===== config.mk =====
export PLATFORM = ihp-sg13g2
export DESIGN_NAME = recv_clk_flat
export DESIGN_NICKNAME = d
export VERILOG_FILES = /design/src/rtl/recv_clk_if.sv /design/src/rtl/recv_clk.sv /design/src/flat_wrapper.sv
export SDC_FILE = /design/constraint.sdc
export NUM_CORES = 1
export LEC_CHECK = 0
export BUFFER_PORTS_ARGS = -buffer_cell sg13g2_buf_4
export CAP_MARGIN = 20
export CORE_MARGIN = 20
export CORE_UTILIZATION = 57
export DETAILED_ROUTE_END_ITERATION = 6
export PLACE_DENSITY = 0.82
export SYNTH_ARGS = -nofsm -noshare
export SYNTH_HDL_FRONTEND = slang
export SYNTH_SLANG_ARGS = --single-unit

===== constraint.sdc =====
create_clock -name clk -period 1.3 [get_ports clk]
set_input_delay 0.065 -clock clk [delete_from_list [all_inputs] [get_ports clk]]
set_output_delay 0.065 -clock clk [all_outputs]
set_load 0.01 [all_outputs]

===== src/rtl/recv_clk_if.sv =====
// recv_clk_if: consumer-side bundle of the UART receiver.
//   char     received byte            (receiver -> consumer)
//   valid    char holds an unacked byte
//   ferr     stop bit of char was bad
//   overrun  a byte was lost before being acknowledged
//   busy     receiver is inside a frame
//   ack      consumer has taken char   (consumer -> receiver)
interface recv_clk_if;
    logic [7:0] char;
    logic       valid;
    logic       ferr;
    logic       overrun;
    logic       busy;
    logic       ack;

    modport master (
        output char, valid, ferr, overrun, busy,
        input  ack
    );

    modport slave (
        input  char, valid, ferr, overrun, busy,
        output ack
    );
endinterface


===== src/rtl/recv_clk.sv =====
// recv_clk: UART receive stage, far-end partner of the transmitter.
// Oversamples the line on the shared baud tick, validates the start bit,
// majority-votes each bit from three mid-bit samples and presents the byte
// through a valid/ack handshake.  Frame: idle, start, 8 data LSB first, 1 stop.
// Ports:
//   clk    system clock, all state on rising edge
//   reset  asynchronous active-low reset
//   rxpin  asynchronous serial input
//   baud   one-clk tick at OVERSAMPLE x bit rate
//   rx     byte/handshake bundle (char, valid, ferr, overrun, busy, ack)
module recv_clk #(
    parameter logic IDLELEVEL  = 1'b1,
    parameter logic DATAINV    = 1'b0,
    parameter int   OVERSAMPLE = 16
) (
    input  logic       clk,
    input  logic       reset,
    input  logic       rxpin,
    input  logic       baud,
    recv_clk_if.master rx
);
    localparam int            TW    = $clog2(OVERSAMPLE);
    localparam int            MID   = OVERSAMPLE / 2;
    localparam logic [TW-1:0] T_S0  = TW'(MID - 1);
    localparam logic [TW-1:0] T_S1  = TW'(MID);
    localparam logic [TW-1:0] T_DEC = TW'(MID + 1);
    localparam logic [TW-1:0] T_END = TW'(OVERSAMPLE - 1);

    localparam logic [4:0] S_IDLE  = 5'b00001;
    localparam logic [4:0] S_START = 5'b00010;
    localparam logic [4:0] S_DATA  = 5'b00100;
    localparam logic [4:0] S_STOP  = 5'b01000;
    localparam logic [4:0] S_BREAK = 5'b10000;

    logic          sync1, sync2, line;
    logic [4:0]    state;
    logic [TW-1:0] tcnt;
    logic [2:0]    bitcnt;
    logic [7:0]    shreg;
    logic          smp_a, smp_b, maj;
    logic          at_dec, at_end, complete;

    // Synchroniser resets to the idle pin level so a release of reset on an
    // idle line is never mistaken for a start bit.
    always_ff @(posedge clk or negedge reset) begin
        if (!reset) begin
            sync1 <= IDLELEVEL ^ DATAINV;
            sync2 <= IDLELEVEL ^ DATAINV;
        end else begin
            sync1 <= rxpin;
            sync2 <= sync1;
        end
    end

    assign line = sync2 ^ DATAINV;

    // The first two votes are held; the third is the live line on the
    // decision tick, so the decision needs no extra pipeline stage.
    always_ff @(posedge clk or negedge reset) begin
        if (!reset) begin
            smp_a <= 1'b0;
            smp_b <= 1'b0;
        end else if (baud) begin
            if (tcnt == T_S0) smp_a <= line;
            if (tcnt == T_S1) smp_b <= line;
        end
    end

    assign maj      = (smp_a & smp_b) | (smp_a & line) | (smp_b & line);
    assign at_dec   = baud && (tcnt == T_DEC);
    assign at_end   = (tcnt == T_END);
    assign complete = at_dec && (state == S_STOP);

    // tcnt is the index of the tick being processed; the start-detect tick
    // is index 0 of the start bit, hence the load of 1 on leaving IDLE.
    always_ff @(posedge clk or negedge reset) begin
        if (!reset) begin
            state  <= S_IDLE;
            tcnt   <= '0;
            bitcnt <= '0;
            shreg  <= '0;
        end else if (baud) begin
            case (state)
                S_IDLE: begin
                    tcnt <= '0;
                    if (line == ~IDLELEVEL) begin
                        state <= S_START;
                        tcnt  <= TW'(1);
                    end
                end
                S_START: begin
                    if (at_dec && (maj == IDLELEVEL)) begin
                        state <= S_IDLE;
                        tcnt  <= '0;
                    end else if (at_end) begin
                        state  <= S_DATA;
                        tcnt   <= '0;
                        bitcnt <= '0;
                    end else begin
                        tcnt <= tcnt + 1'b1;
                    end
                end
                S_DATA: begin
                    if (at_dec) shreg <= {maj, shreg[7:1]};
                    if (at_end) begin
                        tcnt   <= '0;
                        bitcnt <= bitcnt + 3'd1;
                        if (bitcnt == 3'd7) state <= S_STOP;
                    end else begin
                        tcnt <= tcnt + 1'b1;
                    end
                end
                S_STOP: begin
                    if (at_dec) begin
                        tcnt  <= '0;
                        state <= (maj == IDLELEVEL) ? S_IDLE : S_BREAK;
                    end else begin
                        tcnt <= tcnt + 1'b1;
                    end
                end
                S_BREAK: begin
                    tcnt <= '0;
                    if (line == IDLELEVEL) state <= S_IDLE;
                end
                default: begin
                    state <= S_IDLE;
                    tcnt  <= '0;
                end
            endcase
        end
    end

    // Completion wins over ack: a coincident ack consumes the old byte, so
    // the new one stays valid and nothing is counted as lost.
    always_ff @(posedge clk or negedge reset) begin
        if (!reset) begin
            rx.char    <= '0;
            rx.valid   <= 1'b0;
            rx.ferr    <= 1'b0;
            rx.overrun <= 1'b0;
        end else if (complete) begin
            rx.char    <= shreg;
            rx.valid   <= 1'b1;
            rx.ferr    <= (maj != IDLELEVEL);
            rx.overrun <= rx.valid & ~rx.ack;
        end else if (rx.ack) begin
            rx.valid   <= 1'b0;
            rx.overrun <= 1'b0;
        end
    end

    assign rx.busy = (state != S_IDLE);
endmodule


===== src/flat_wrapper.sv =====
// flat-port wrapper written by rule: the top's interface ports become plain ports
module recv_clk_flat 
#(
    parameter logic IDLELEVEL  = 1'b1,
    parameter logic DATAINV    = 1'b0,
    parameter int   OVERSAMPLE = 16
)
  (clk, reset, rxpin, baud, rx_char, rx_valid, rx_ferr, rx_overrun, rx_busy, rx_ack);
  recv_clk_if rx_i ();
  input  logic clk;
  input  logic reset;
  input  logic rxpin;
  input  logic baud;
  output wire logic [$bits(rx_i.char)-1:0] rx_char;
  output wire logic [$bits(rx_i.valid)-1:0] rx_valid;
  output wire logic [$bits(rx_i.ferr)-1:0] rx_ferr;
  output wire logic [$bits(rx_i.overrun)-1:0] rx_overrun;
  output wire logic [$bits(rx_i.busy)-1:0] rx_busy;
  input wire logic [$bits(rx_i.ack)-1:0] rx_ack;
  assign rx_char = rx_i.char;
  assign rx_valid = rx_i.valid;
  assign rx_ferr = rx_i.ferr;
  assign rx_overrun = rx_i.overrun;
  assign rx_busy = rx_i.busy;
  assign rx_i.ack = rx_ack;
  recv_clk #(.IDLELEVEL(IDLELEVEL), .DATAINV(DATAINV), .OVERSAMPLE(OVERSAMPLE)) u_core (.clk(clk), .reset(reset), .rxpin(rxpin), .baud(baud), .rx(rx_i));
endmodule

-- Yosys cells after proc, flatten, opt, wreduce, memory -nomap -nowiden
Cells that the tools add are included.
- bits in registers: 35
- output and inout port bits: 12
- logic and storage cells: 72
- add/subtract/negate cells: 2
- eq/ne operators: 19
- mux-type cells: 21
- bitwise logic cells: 8
- reduce and logical (&&, ||, !) cells: 10
- operator list (kind ; number):
    $mux 5 ; 8
    $pmux 5 s5 ; 1
    $pmux 4 s4 ; 1
    $eq 4x4->1 const B ; 3
    $mux 4 ; 3
    $ne 2x1->1 const B ; 5
    $mux 3 ; 3
    $reduce_and 7->1 ; 1
    $pmux 3 s2 ; 1
    $eq 5x1->1 const B ; 1
    $eq 5x2->1 const B ; 1
    $eq 5x3->1 const B ; 1
    $eq 5x4->1 const B ; 1
    $eq 5x5->1 const B ; 1
    $ne 5x1->1 const B ; 1
    $reduce_and 5->1 ; 1
    $add 4x1->4 const B ; 1
    $and 1x1->1 ; 4
    $eq 4x3->1 const B ; 1
    $mux 1 ; 4
    $ne 2x2->1 const B ; 2
    $reduce_and 2->1 ; 2
    $reduce_bool 2->1 ; 2
    $add 3x1->3 const B ; 1
    other kinds (6) ; 10

-- Longest topological paths before layout
Gate-level depths: netlist (run 1).
- depth in word-level cells: 6
- gate-level depth with buffers: 7
- depth with buffers taken out: 6

-- Least setup slack after synthesis (run 1)
OpenSTA, ideal clock, no wires.
- kind: reg-to-reg
- start: reg u_core.state[0]
- end: reg u_core.state[3]
- setup time: 122 ps
- arrival time: 1041 ps
- required time: 1178 ps
- path slack: 137 ps
- stages on the path, launching flop included: 8
- period minus slack after synthesis: 1163 ps
- path through: dfrbpq_1 nor2b_2 nand4_1 a21oi_2 o21ai_1 nand4_1 buf_4 mux2_1
- word-level cells in the longest chain between the ends: 3
- elaborated cells on any way between the ends: 13
- classes of those cells: eq/ne (11); mux (1); reduce/logical (1)
- ends and longest elaborated chain (what ; line ; source):
    start, declared ; recv_clk.sv:36 ; logic [4:0] state;
    start signal, assigned ; recv_clk.sv:116 ; state <= (maj == IDLELEVEL) ? S_IDLE : S_BREAK;
    $eq 5x2->1, or another cell as far along ; recv_clk.sv:83 ; case (state)
    $ne 3x1->1 (no source line), or another cell as far along ; - ;
    $reduce_and 7->1 (no source line) ; - ;
Several ways; a longest one is shown, not always the timed one.
A chain may end at the register's enable or synchronous reset.

-- Final worst setup path (run 1)
- start: reg u_core.state[0]
- end: reg u_core.tcnt[2]
- word-level cells in the longest chain between the ends: 2
- elaborated cells on any way between the ends: 5
- classes of those cells: eq/ne (4); mux (1)
- ends and longest elaborated chain (what ; line ; source):
    $eq 5x4->1, or another cell as far along ; recv_clk.sv:83 ;
    $pmux 4 s4 * ; recv_clk.sv:83 ;
    end signal, assigned ; recv_clk.sv:100 ; tcnt <= tcnt + 1'b1;
    end signal, assigned ; recv_clk.sv:110 ; tcnt <= tcnt + 1'b1;
    end signal, assigned ; recv_clk.sv:118 ; tcnt <= tcnt + 1'b1;
    end, declared ; recv_clk.sv:37 ; logic [TW-1:0] tcnt;
Every way passes the cells marked *; elsewhere a longest branch is shown, timed or not.

==> results of run 1 <==
## routing by layer
| metal | track usage [%] | vias to the layer above | routed length (µm) |
|---|---|---|---|
| Metal5 | 0 | - | 4 |
| Metal4 | 0.236 | 2 | 143 |
| Metal3 | 8.12 | 32 | 2000 |
| Metal2 | 14.9 | 563 | 2490 |
| Metal1 | - | 607 | - |
## cells in the mapped netlist (4+ instances only)
| library cell | number | area share (%) |
|---|---|---|
| mux2_1 | 22 | 14 |
| nor2_1 | 8 | 2.0 |
| nand4_1 | 4 | 1.5 |
| inv_1 | 9 | 1.7 |
| nand2b_1 | 6 | 1.9 |
| nand2_1 | 7 | 1.7 |
| a22oi_1 | 4 | 1.5 |
| a21oi_1 | 6 | 1.9 |
| dfrbpq_1 | 35 | 59 |
| nand3_1 | 4 | 1.2 |
| o21ai_1 | 8 | 2.5 |
| a21o_1 | 4 | 1.7 |
## cell families after synthesis
group	synth area share (%)
AND/OR/NAND/NOR	15.0
flip-flops	59.0
AO/OA/AOI/OAI	8.60
multiplexers	13.7
buffers and inverters	3.24
XOR/XNOR	0.499
## final timing paths
kind | from | endpoint | slack (ns) | depth (start not counted)
worst min-delay path | reset | u_core.tcnt[2] | 0.06 | 1
min in group clk | baud | u_core.tcnt[0] | 0.08 | 3
worst max-delay path | u_core.state[0] | u_core.tcnt[2] | 0.08 | 7
max in group asynchronous | reset | u_core.rx.ferr | 0.81 | 3
worst max register to register | u_core.state[0] | u_core.tcnt[2] | 0.08 | 7
worst min register to register | u_core.sync1 | u_core.line | 0.20 | 0
## repair_timing
action / in CTS / in global routing
endpoints found under the setup margin: 0 / 16
endpoints found under the hold margin: 2 / 0
gates resized for setup: 0 / 2
hold buffers: 2 / 0
setup buffers: 0 / 2
## final cells by class
class | count | area [µm²] | area share (%)
Timing Repair Buffer | 32 | 388 | 11.4
Inverter | 9 | 49.0 | 1.44
Clock inverter | 5 | 27.2 | 0.798
Multi-Input combinational cell | 93 | 1100 | 32.3
Sequential cell | 35 | 1710 | 50.3
Clock buffer | 9 | 131 | 3.83
## registers in the layout (all words and copies together) (netlist names)
signal	cells
u_core.line	1
u_core.shreg	8
u_core.smp_b	1
u_core.tcnt	4
u_core.rx.char	8
u_core.sync1	1
u_core.rx.overrun	1
u_core.smp_a	1
u_core.rx.valid	1
u_core.rx.ferr	1
u_core.bitcnt	3
u_core.state	5
## where the power goes
group          total, µW  internal [µW]  switching (µW)
clock                510            265             245
combinational        459            226             233
sequential          1640           1580            58.0
total               2610           2080             536
## critical path, delay by kind of cell, from the launching register on
family / cells / cell delay (ns)
AND/OR/NAND/NOR: 4 / 0.53
flip-flops: 1 / 0.23
AO/OA/AOI/OAI: 2 / 0.17
buffers and inverters: 1 / 0.16
## metrics by stage
stage | std cells | total power (µW) | setup slack (ns) | util [%] | hold WS, ns
after global routing | 183 | 2720 | 0.00194 | 70.5 | 0.0388
after CTS | 182 | 2610 | 0.0347 | 70.0 | 0.0535
after detailed placement | 166 | 2090 | 0.0498 | 66.1 | 0.187
final | 183 | 2610 | 0.0750 | 70.5 | 0.0609
after floorplan | 142 | 1960 | 0.137 | - | 0.116
after global placement | 166 | 2070 | 0.0729 | 66.1 | 0.186
==> results.py, run 1 <==
metrics = {
    "status": {
        "status": "complete, no violations",
    },
    "setup_path": {
        "critical_path_class": "reg2reg",
        "required_ns": 1.39,
        "cp_max_fo": 5,
        "critPathLaunchType": "register",
        "critPathMaxStageDelay_ns": 0.23,
        "cp.arrival_ns": 1.31,
        "path_cells": "nor2b_2, nand4_1, buf_1, and3_1, o21ai_1, nand2_1, o21ai_1",
        "cp-end-kind": "register",
        "critical-path-slowest-cell": "dfrbpq_1",
        "crit_top_cell": "o21ai_1",
    },
    "timing": {
        "period_share_pct": 94.2,
        "slew_headroom_pct": 90.2,
        "setup_viol": 0,
        "fin_skew_ns": 0.00263,
        "rsz0062_at_grt": "false",
        "min_period_ns": 1.22,
        "fmax_ghz": 0.816,
        "finalSetupTns_ns": 0,
        "drv_fanout": 0,
        "worst_pin_slew_ns": 0.245,
        "slew_viol_final": 0,
        "hold_viol_final": 0,
    },
    "worst_hold_path": {
        "holdCritPathClass": "in2async",
    },
    "placement": {
        "hpwl_um": 3550,
        "placed_cell_area_mm2": 0.00319,
        "place_congestion": 0.482,
        "port_buffers": 16,
    },
    "route": {
        "drc": 0,
        "first_pass_iters": 6,
        "vias": 1204,
        "final_antenna_net_count": 0,
        "wl_per_cell_um": 25.3,
        "drtIter0Drc": 69,
        "wl_um": 4640,
        "via_per_inst": 6.58,
    },
    "synthesis": {
        "synthesis.area_mm2": 0.00291,
        "syn_nets": 147,
        "synthCells": 142,
        "syn_area_per_cell_um2": 20.5,
        "synth_warnings": 1,
        "ys.flop_type": "dfrbpq_1",
        "yosysUniqueCellTypes": 29,
        "synth-seq-cells": 35,
        "synth-seq-area-share_pct": 59.0,
    },
    "global_routing": {
        "grt_overflow": 0,
        "grt_max_degree": 9,
        "grt_pass1_wl_um": 7310,
        "antenna_found_initial": 0,
        "grt_pass1_vias": 1211,
        "grt.total_usage_pct": 5.56,
    },
    "floorplanning": {
        "num_rows": 18,
        "ioPinCount": 17,
        "core_area_mm2": 0.00483,
        "taps": 0,
        "start_util_pct": 60.2,
        "fp.dieW_um": 111,
        "die_h_um": 111,
        "die-area_mm2": 0.0124,
    },
    "cts": {
        "cts.path.max_buffers": 2,
        "cts_buffers": 9,
        "cts_tree": "built",
        "clkLatencyLatePin_ns": 0.22,
        "cts.sinks": 35,
        "clk_pin_slew_ns": 0.04,
        "clockRootBuffer": "buf_4",
        "h-tree-depth": 3,
    },
    "cells_and_area": {
        "final_area_mm2": 0.00341,
        "syn2layout_area_growth_pct": 17.2,
        "antenna_cells": 0,
        "fill_cells": 210,
        "layout_commonest_cell": "dfrbpq_1",
        "final_cell_mix": "dfrbpq_1 (35), buf_4 (27), mux2_1 (22)",
        "drive_gt1_share_pct": 19.1,
        "num-nets-final": 185,
    },
    "power_and_ir_drop": {
        "leakagePower_uw": 0.112,
        "ir_drop_mv": 4.50,
        "power.density_mw_per_mm2": 766,
    },
    "job": {
        "drv_cap": 0,
    },
}
(Power assumes the default switching activity.)
==> run 2: changes to the inputs <==
SETUP_SLACK_MARGIN = 0.4   (was unset)
==> run 2 against run 1 <==
Compared with the run above: first-iteration DRC count is 26% higher; fmax is 3.9% higher; combinational power is 48% higher; global-route usage is 0.76 points higher; highest routed layer is now Metal4.
==> results.py, run 2 (synthesis gave the netlist of run 1 again) <==
metrics = {
    "placement": {
        "placed_cell_area_mm2": 0.00321,
        "port_buffers": 16,
        "hpwl_um": 3310,
        "place_congestion": 0.473,
        "dp_slack_ns": 0.0174,
    },
    "cts": {
        "clkLatencyLatePin_ns": 0.22,
        "cts_tree": "built",
        "h-tree-depth": 3,
        "cts.path.max_buffers": 2,
        "cts_buffers": 9,
        "clockRootBuffer": "buf_4",
        "clk_pin_slew_ns": 0.05,
        "cts.sinks": 35,
    },
    "cells_and_area": {
        "syn2layout_area_growth_pct": 33.8,
        "num-nets-final": 229,
        "final_cell_mix": "buf_1 (41), buf_4 (26), dfrbpq_1 (26)",
        "antenna_cells": 0,
        "drive_gt1_share_pct": 32.6,
        "top_regs": "u_core.rx.char (8), u_core.shreg (8), u_core.state (5)",
        "final_area_mm2": 0.00389,
        "layout_commonest_cell": "buf_1",
    },
    "timing": {
        "slew_headroom_pct": 90.9,
        "worst_pin_slew_ns": 0.228,
        "fmax_ghz": 0.848,
        "finalSetupTns_ns": 0,
        "slew_viol_final": 0,
        "setup_viol": 0,
        "period_share_pct": 90.7,
        "rsz0062_at_grt": "true",
        "min_period_ns": 1.18,
        "hold_viol_final": 0,
        "setup_slack_ns": 0.121,
        "fin_skew_ns": 0.00989,
        "drv_fanout": 0,
    },
    "setup_path": {
        "cp.arrival_ns": 1.27,
        "reg2reg_to": "u_core.state[3]",
        "required_ns": 1.39,
        "worstSetupEndpoint": "u_core.state[3]",
        "critical_path_class": "reg2reg",
        "crit_start": "u_core.state[4]",
        "cp_max_fo": 4,
        "cp-end-kind": "register",
        "critPathLaunchType": "register",
        "r2r_slack_ns": 0.12,
        "timing.rr.start": "u_core.state[4]",
        "r2r_cells": 8,
    },
    "route": {
        "via_per_inst": 6.53,
        "final_antenna_net_count": 0,
        "vias": 1483,
        "wl_metal4_um": 514,
        "wl_metal3_um": 2480,
        "first_pass_iters": 4,
        "wl_um": 6210,
        "drtIter0Drc": 87,
        "wl_per_cell_um": 27.3,
        "drc": 0,
        "wl_metal2_um": 3210,
    },
    "floorplanning": {
        "taps": 0,
        "ioPinCount": 17,
        "die-area_mm2": 0.0124,
        "core_area_mm2": 0.00483,
        "num_rows": 18,
        "die_h_um": 111,
        "start_util_pct": 60.2,
        "fp.dieW_um": 111,
    },
    "global_routing": {
        "grt_overflow": 0,
        "gr-usage-metal3_pct": 9.08,
        "antenna_found_initial": 0,
        "metal2_usage_pct": 17.1,
        "grt_pass1_vias": 1371,
        "grt.total_usage_pct": 6.32,
        "grt_pass1_wl_um": 8640,
        "use_metal4_pct": 0.236,
        "busiest_layer": "Metal2",
        "grt_max_degree": 9,
    },
    "worst_hold_path": {
        "holdCritPathClass": "in2async",
    },
    "power_and_ir_drop": {
        "ir_drop_mv": 8.55,
        "leakagePower_uw": 0.0926,
        "power.density_mw_per_mm2": 736,
    },
    "status": {
        "status": "complete, no violations",
    },
    "job": {
        "drv_cap": 0,
    },
}
==> run 2: area by class of cell <==
type / instances / area [µm²]
inverters: 9 / 59.9
clock inverters: 5 / 27.2
clock buffers: 9 / 131
fillers: 166 / 942
flip-flops and latches: 35 / 1730
multi-input cells: 93 / 1160
repair buffers: 76 / 780
==> run 2: power by group <==
group          internal (µW)  switching, µW  total [µW]
combinational            333            347         680
clock                    265            262         528
sequential              1600           58.5        1660
total                   2200            668        2860
==> run 2: worst min-delay path by stage <==
stage / startpoint / to / slack [ns] / depth (start not counted)
after floorplan: rxpin / u_core.sync1 / 0.12 / 1
after global routing: reset / u_core.bitcnt[1] / 0.04 / 1
after detailed placement: u_core.sync1 / u_core.line / 0.19 / 0
after global placement: u_core.sync1 / u_core.line / 0.18 / 0
after CTS: reset / u_core.bitcnt[1] / 0.05 / 1
final: reset / u_core.bitcnt[1] / 0.06 / 1
==> run 2: worst max-delay path, stage by stage (launching register included) <==
cell and delay [ns]:
dfrbpq_2 0.19, nand2b_2 0.13, nor4_2 0.23, buf_1 0.12, buf_1 0.07, buf_1 0.07
buf_1 0.06, buf_1 0.08, mux2_1 0.10
==> run 2: metal layers <==
layer | vias up | share of wire, %
Metal2 | 691 | 52
Metal1 | 694 | -
Metal5 | - | 0
Metal3 | 98 | 40
Metal4 | 0 | 8.3
==> run 2: stage by stage <==
stage	hold WS [ns]	util [%]	power [µW]	instances
after detailed placement	0.187	66.5	2090	165
after floorplan	0.116	-	1980	142
final	0.0562	80.5	2860	227
after global placement	0.184	66.5	2070	165
after CTS	0.0466	77.7	2710	216
after global routing	0.0365	80.5	2940	227
==> run 2: timing repair <==
action | CTS | global route
hold endpoints to repair | 2 | 0
hold buffers | 2 | 0
pin swaps | 13 | 10
cloned | 0 | 0
resized for setup | 18 | 18
endpoints found under the setup margin | 32 | 33
setup buffers | 35 | 11
==> run 3: changes to the inputs <==
PLACE_DENSITY = 0.8   (was 0.82)
==> run 3 against run 2 <==
Compared with the run above: worst hold slack worse by 0.0016 ns; clock skew is 0.00064 ns higher; via count is 2.6% higher; die area stayed put; worst setup slack worse by 0.072 ns; sequential power hardly changed; final area is 1.9% higher; clock power is 0.9% lower; sequential share of layout area is 0.79 points lower; utilization is 1.5 points higher; critical path type unchanged; largest cell class unchanged.
==> results.py, run 3 (synthesis gave the netlist of run 1 again) <==
metrics = {
    "status": {
        "status": "complete, no violations",
    },
    "timing": {
        "fmax_ghz": 0.799,
        "rsz0062_at_grt": "true",
        "fin_skew_ns": 0.0105,
        "slew_viol_final": 0,
        "period_share_pct": 96.3,
        "worst_pin_slew_ns": 0.230,
        "min_period_ns": 1.25,
        "hold_viol_final": 0,
        "setup_viol": 0,
        "drv_fanout": 0,
        "slew_headroom_pct": 90.8,
    },
    "cells_and_area": {
        "drive_gt1_share_pct": 32.9,
        "num-nets-final": 236,
        "stdcell_count": 234,
        "antenna_cells": 0,
        "syn2layout_area_growth_pct": 36.4,
        "final_cell_mix": "buf_1 (47), buf_4 (25), dfrbpq_1 (25)",
        "fin_util_pct": 82.1,
        "layout_commonest_cell": "buf_1",
        "top_regs": "u_core.rx.char (8), u_core.shreg (8), u_core.state (5)",
    },
    "placement": {
        "placedCellCount": 164,
        "place_congestion": 0.478,
        "hpwl_um": 3540,
        "port_buffers": 16,
    },
    "floorplanning": {
        "fp.dieW_um": 111,
        "core_area_mm2": 0.00483,
        "taps": 0,
        "die-area_mm2": 0.0124,
        "die_h_um": 111,
        "num_rows": 18,
        "ioPinCount": 17,
        "start_util_pct": 60.2,
    },
    "route": {
        "vias": 1521,
        "via_per_inst": 6.50,
        "drtIter0Drc": 150,
        "final_antenna_net_count": 0,
        "wl_per_cell_um": 28.3,
        "first_pass_iters": 4,
        "drc": 0,
        "wl_um": 6630,
    },
    "cts": {
        "cts_buffers": 9,
        "cts.sinks": 35,
        "h-tree-depth": 3,
        "cts.path.max_buffers": 2,
        "clockRootBuffer": "buf_4",
        "clkLatencyLatePin_ns": 0.23,
        "cts_tree": "built",
        "clk_pin_slew_ns": 0.05,
    },
    "setup_path": {
        "reg2reg_to": "u_core.tcnt[2]",
        "critPathLaunchType": "register",
        "timing.rr.start": "u_core.tcnt[2]",
        "worst-path-buf-inv": 10,
        "critPathMaxStageDelay_ns": 0.19,
        "cp_top_family": "buffers and inverters",
        "r2r_slack_ns": 0.05,
        "path_cells": "nor2b_2, buf_1, buf_2, buf_1, buf_2, buf_2, buf_1, buf_1, buf_1, buf_1, buf_2, nand2_2, o21ai_1",
        "cp_max_fo": 3,
        "cp.arrival_ns": 1.35,
        "required_ns": 1.40,
        "critical_path_class": "reg2reg",
        "r2r_cells": 13,
        "cp-end-kind": "register",
        "crit_top_cell": "buf_1",
        "critical-path-slowest-cell": "dfrbpq_2",
    },
    "global_routing": {
        "grt_overflow": 0,
        "grt_pass1_vias": 1357,
        "grt_pass1_wl_um": 9140,
        "grt.total_usage_pct": 6.90,
        "antenna_found_initial": 0,
        "grt_max_degree": 9,
    },
    "power_and_ir_drop": {
        "leakagePower_uw": 0.0907,
        "ir_drop_mv": 3.87,
        "power.density_mw_per_mm2": 737,
    },
    "job": {
        "drv_cap": 0,
    },
    "worst_hold_path": {
        "holdCritPathClass": "in2async",
    },
}
run 3: cell count changes in the layout (fill, tap and decap cells not counted), sizes merged:
cell	delta
buf	+7
run 3: routing by layer:
| metal | up-vias | track usage, % | wire length, µm |
|---|---|---|---|
| Metal1 | 711 | - | - |
| Metal2 | 687 | 20.0 | 3300 |
| Metal5 | - | 0 | 0 |
| Metal4 | 0 | 0.118 | 864 |
| Metal3 | 123 | 9.02 | 2460 |
run 3: timing repair:
item	CTS	global route
hold buffers	2	0
setup buffers	41	13
gates resized for setup	21	20
gates cloned	0	0
hold endpoints to repair	2	0
endpoints found under the setup margin	32	34
pin swaps	15	15
run 3: worst max path at each step:
| stage | depth (start not counted) | start | endpoint |
|---|---|---|---|
| 3_5_place_dp | 6 | u_core.state[4] | u_core.state[0] |
| 3_3_place_gp | 6 | u_core.state[4] | u_core.state[4] |
| 4_1_cts | 7 | u_core.tcnt[2] | u_core.state[0] |
| 2_1_floorplan | 7 | u_core.state[0] | u_core.state[3] |
| 6_report | 13 | u_core.tcnt[2] | u_core.tcnt[2] |
| 5_1_grt | 13 | u_core.tcnt[2] | u_core.tcnt[2] |
run 3: area by class of cell:
| class | instances | area [µm²] |
|---|---|---|
| Clock buffer | 9 | 131 |
| Clock inverter | 5 | 27.2 |
| Fill cell | 149 | 867 |
| Inverter | 9 | 65.3 |
| Multi-Input combinational cell | 93 | 1170 |
| Sequential cell | 35 | 1730 |
| Timing Repair Buffer | 83 | 842 |
run 3: report_power, final:
part	switching [µW]	total (µW)	internal, µW
registers	67.5	1670	1600
clock network	258	523	265
logic	373	734	361
run 3: per-stage QoR:
stage          power [µW]  cell area, µm²  setup TNS [ns]  setup WS (ns)  hold slack (ns)
5_1_grt              3020            3970         -0.0687        -0.0162           0.0436
3_3_place_gp         2080            3220               0          0.125            0.185
4_1_cts              2760            3790               0          0.178           0.0558
2_1_floorplan        1980            2970               0          0.203            0.116
3_5_place_dp         2120            3220               0         0.0628            0.187
6_report             2920            3970               0         0.0483           0.0547
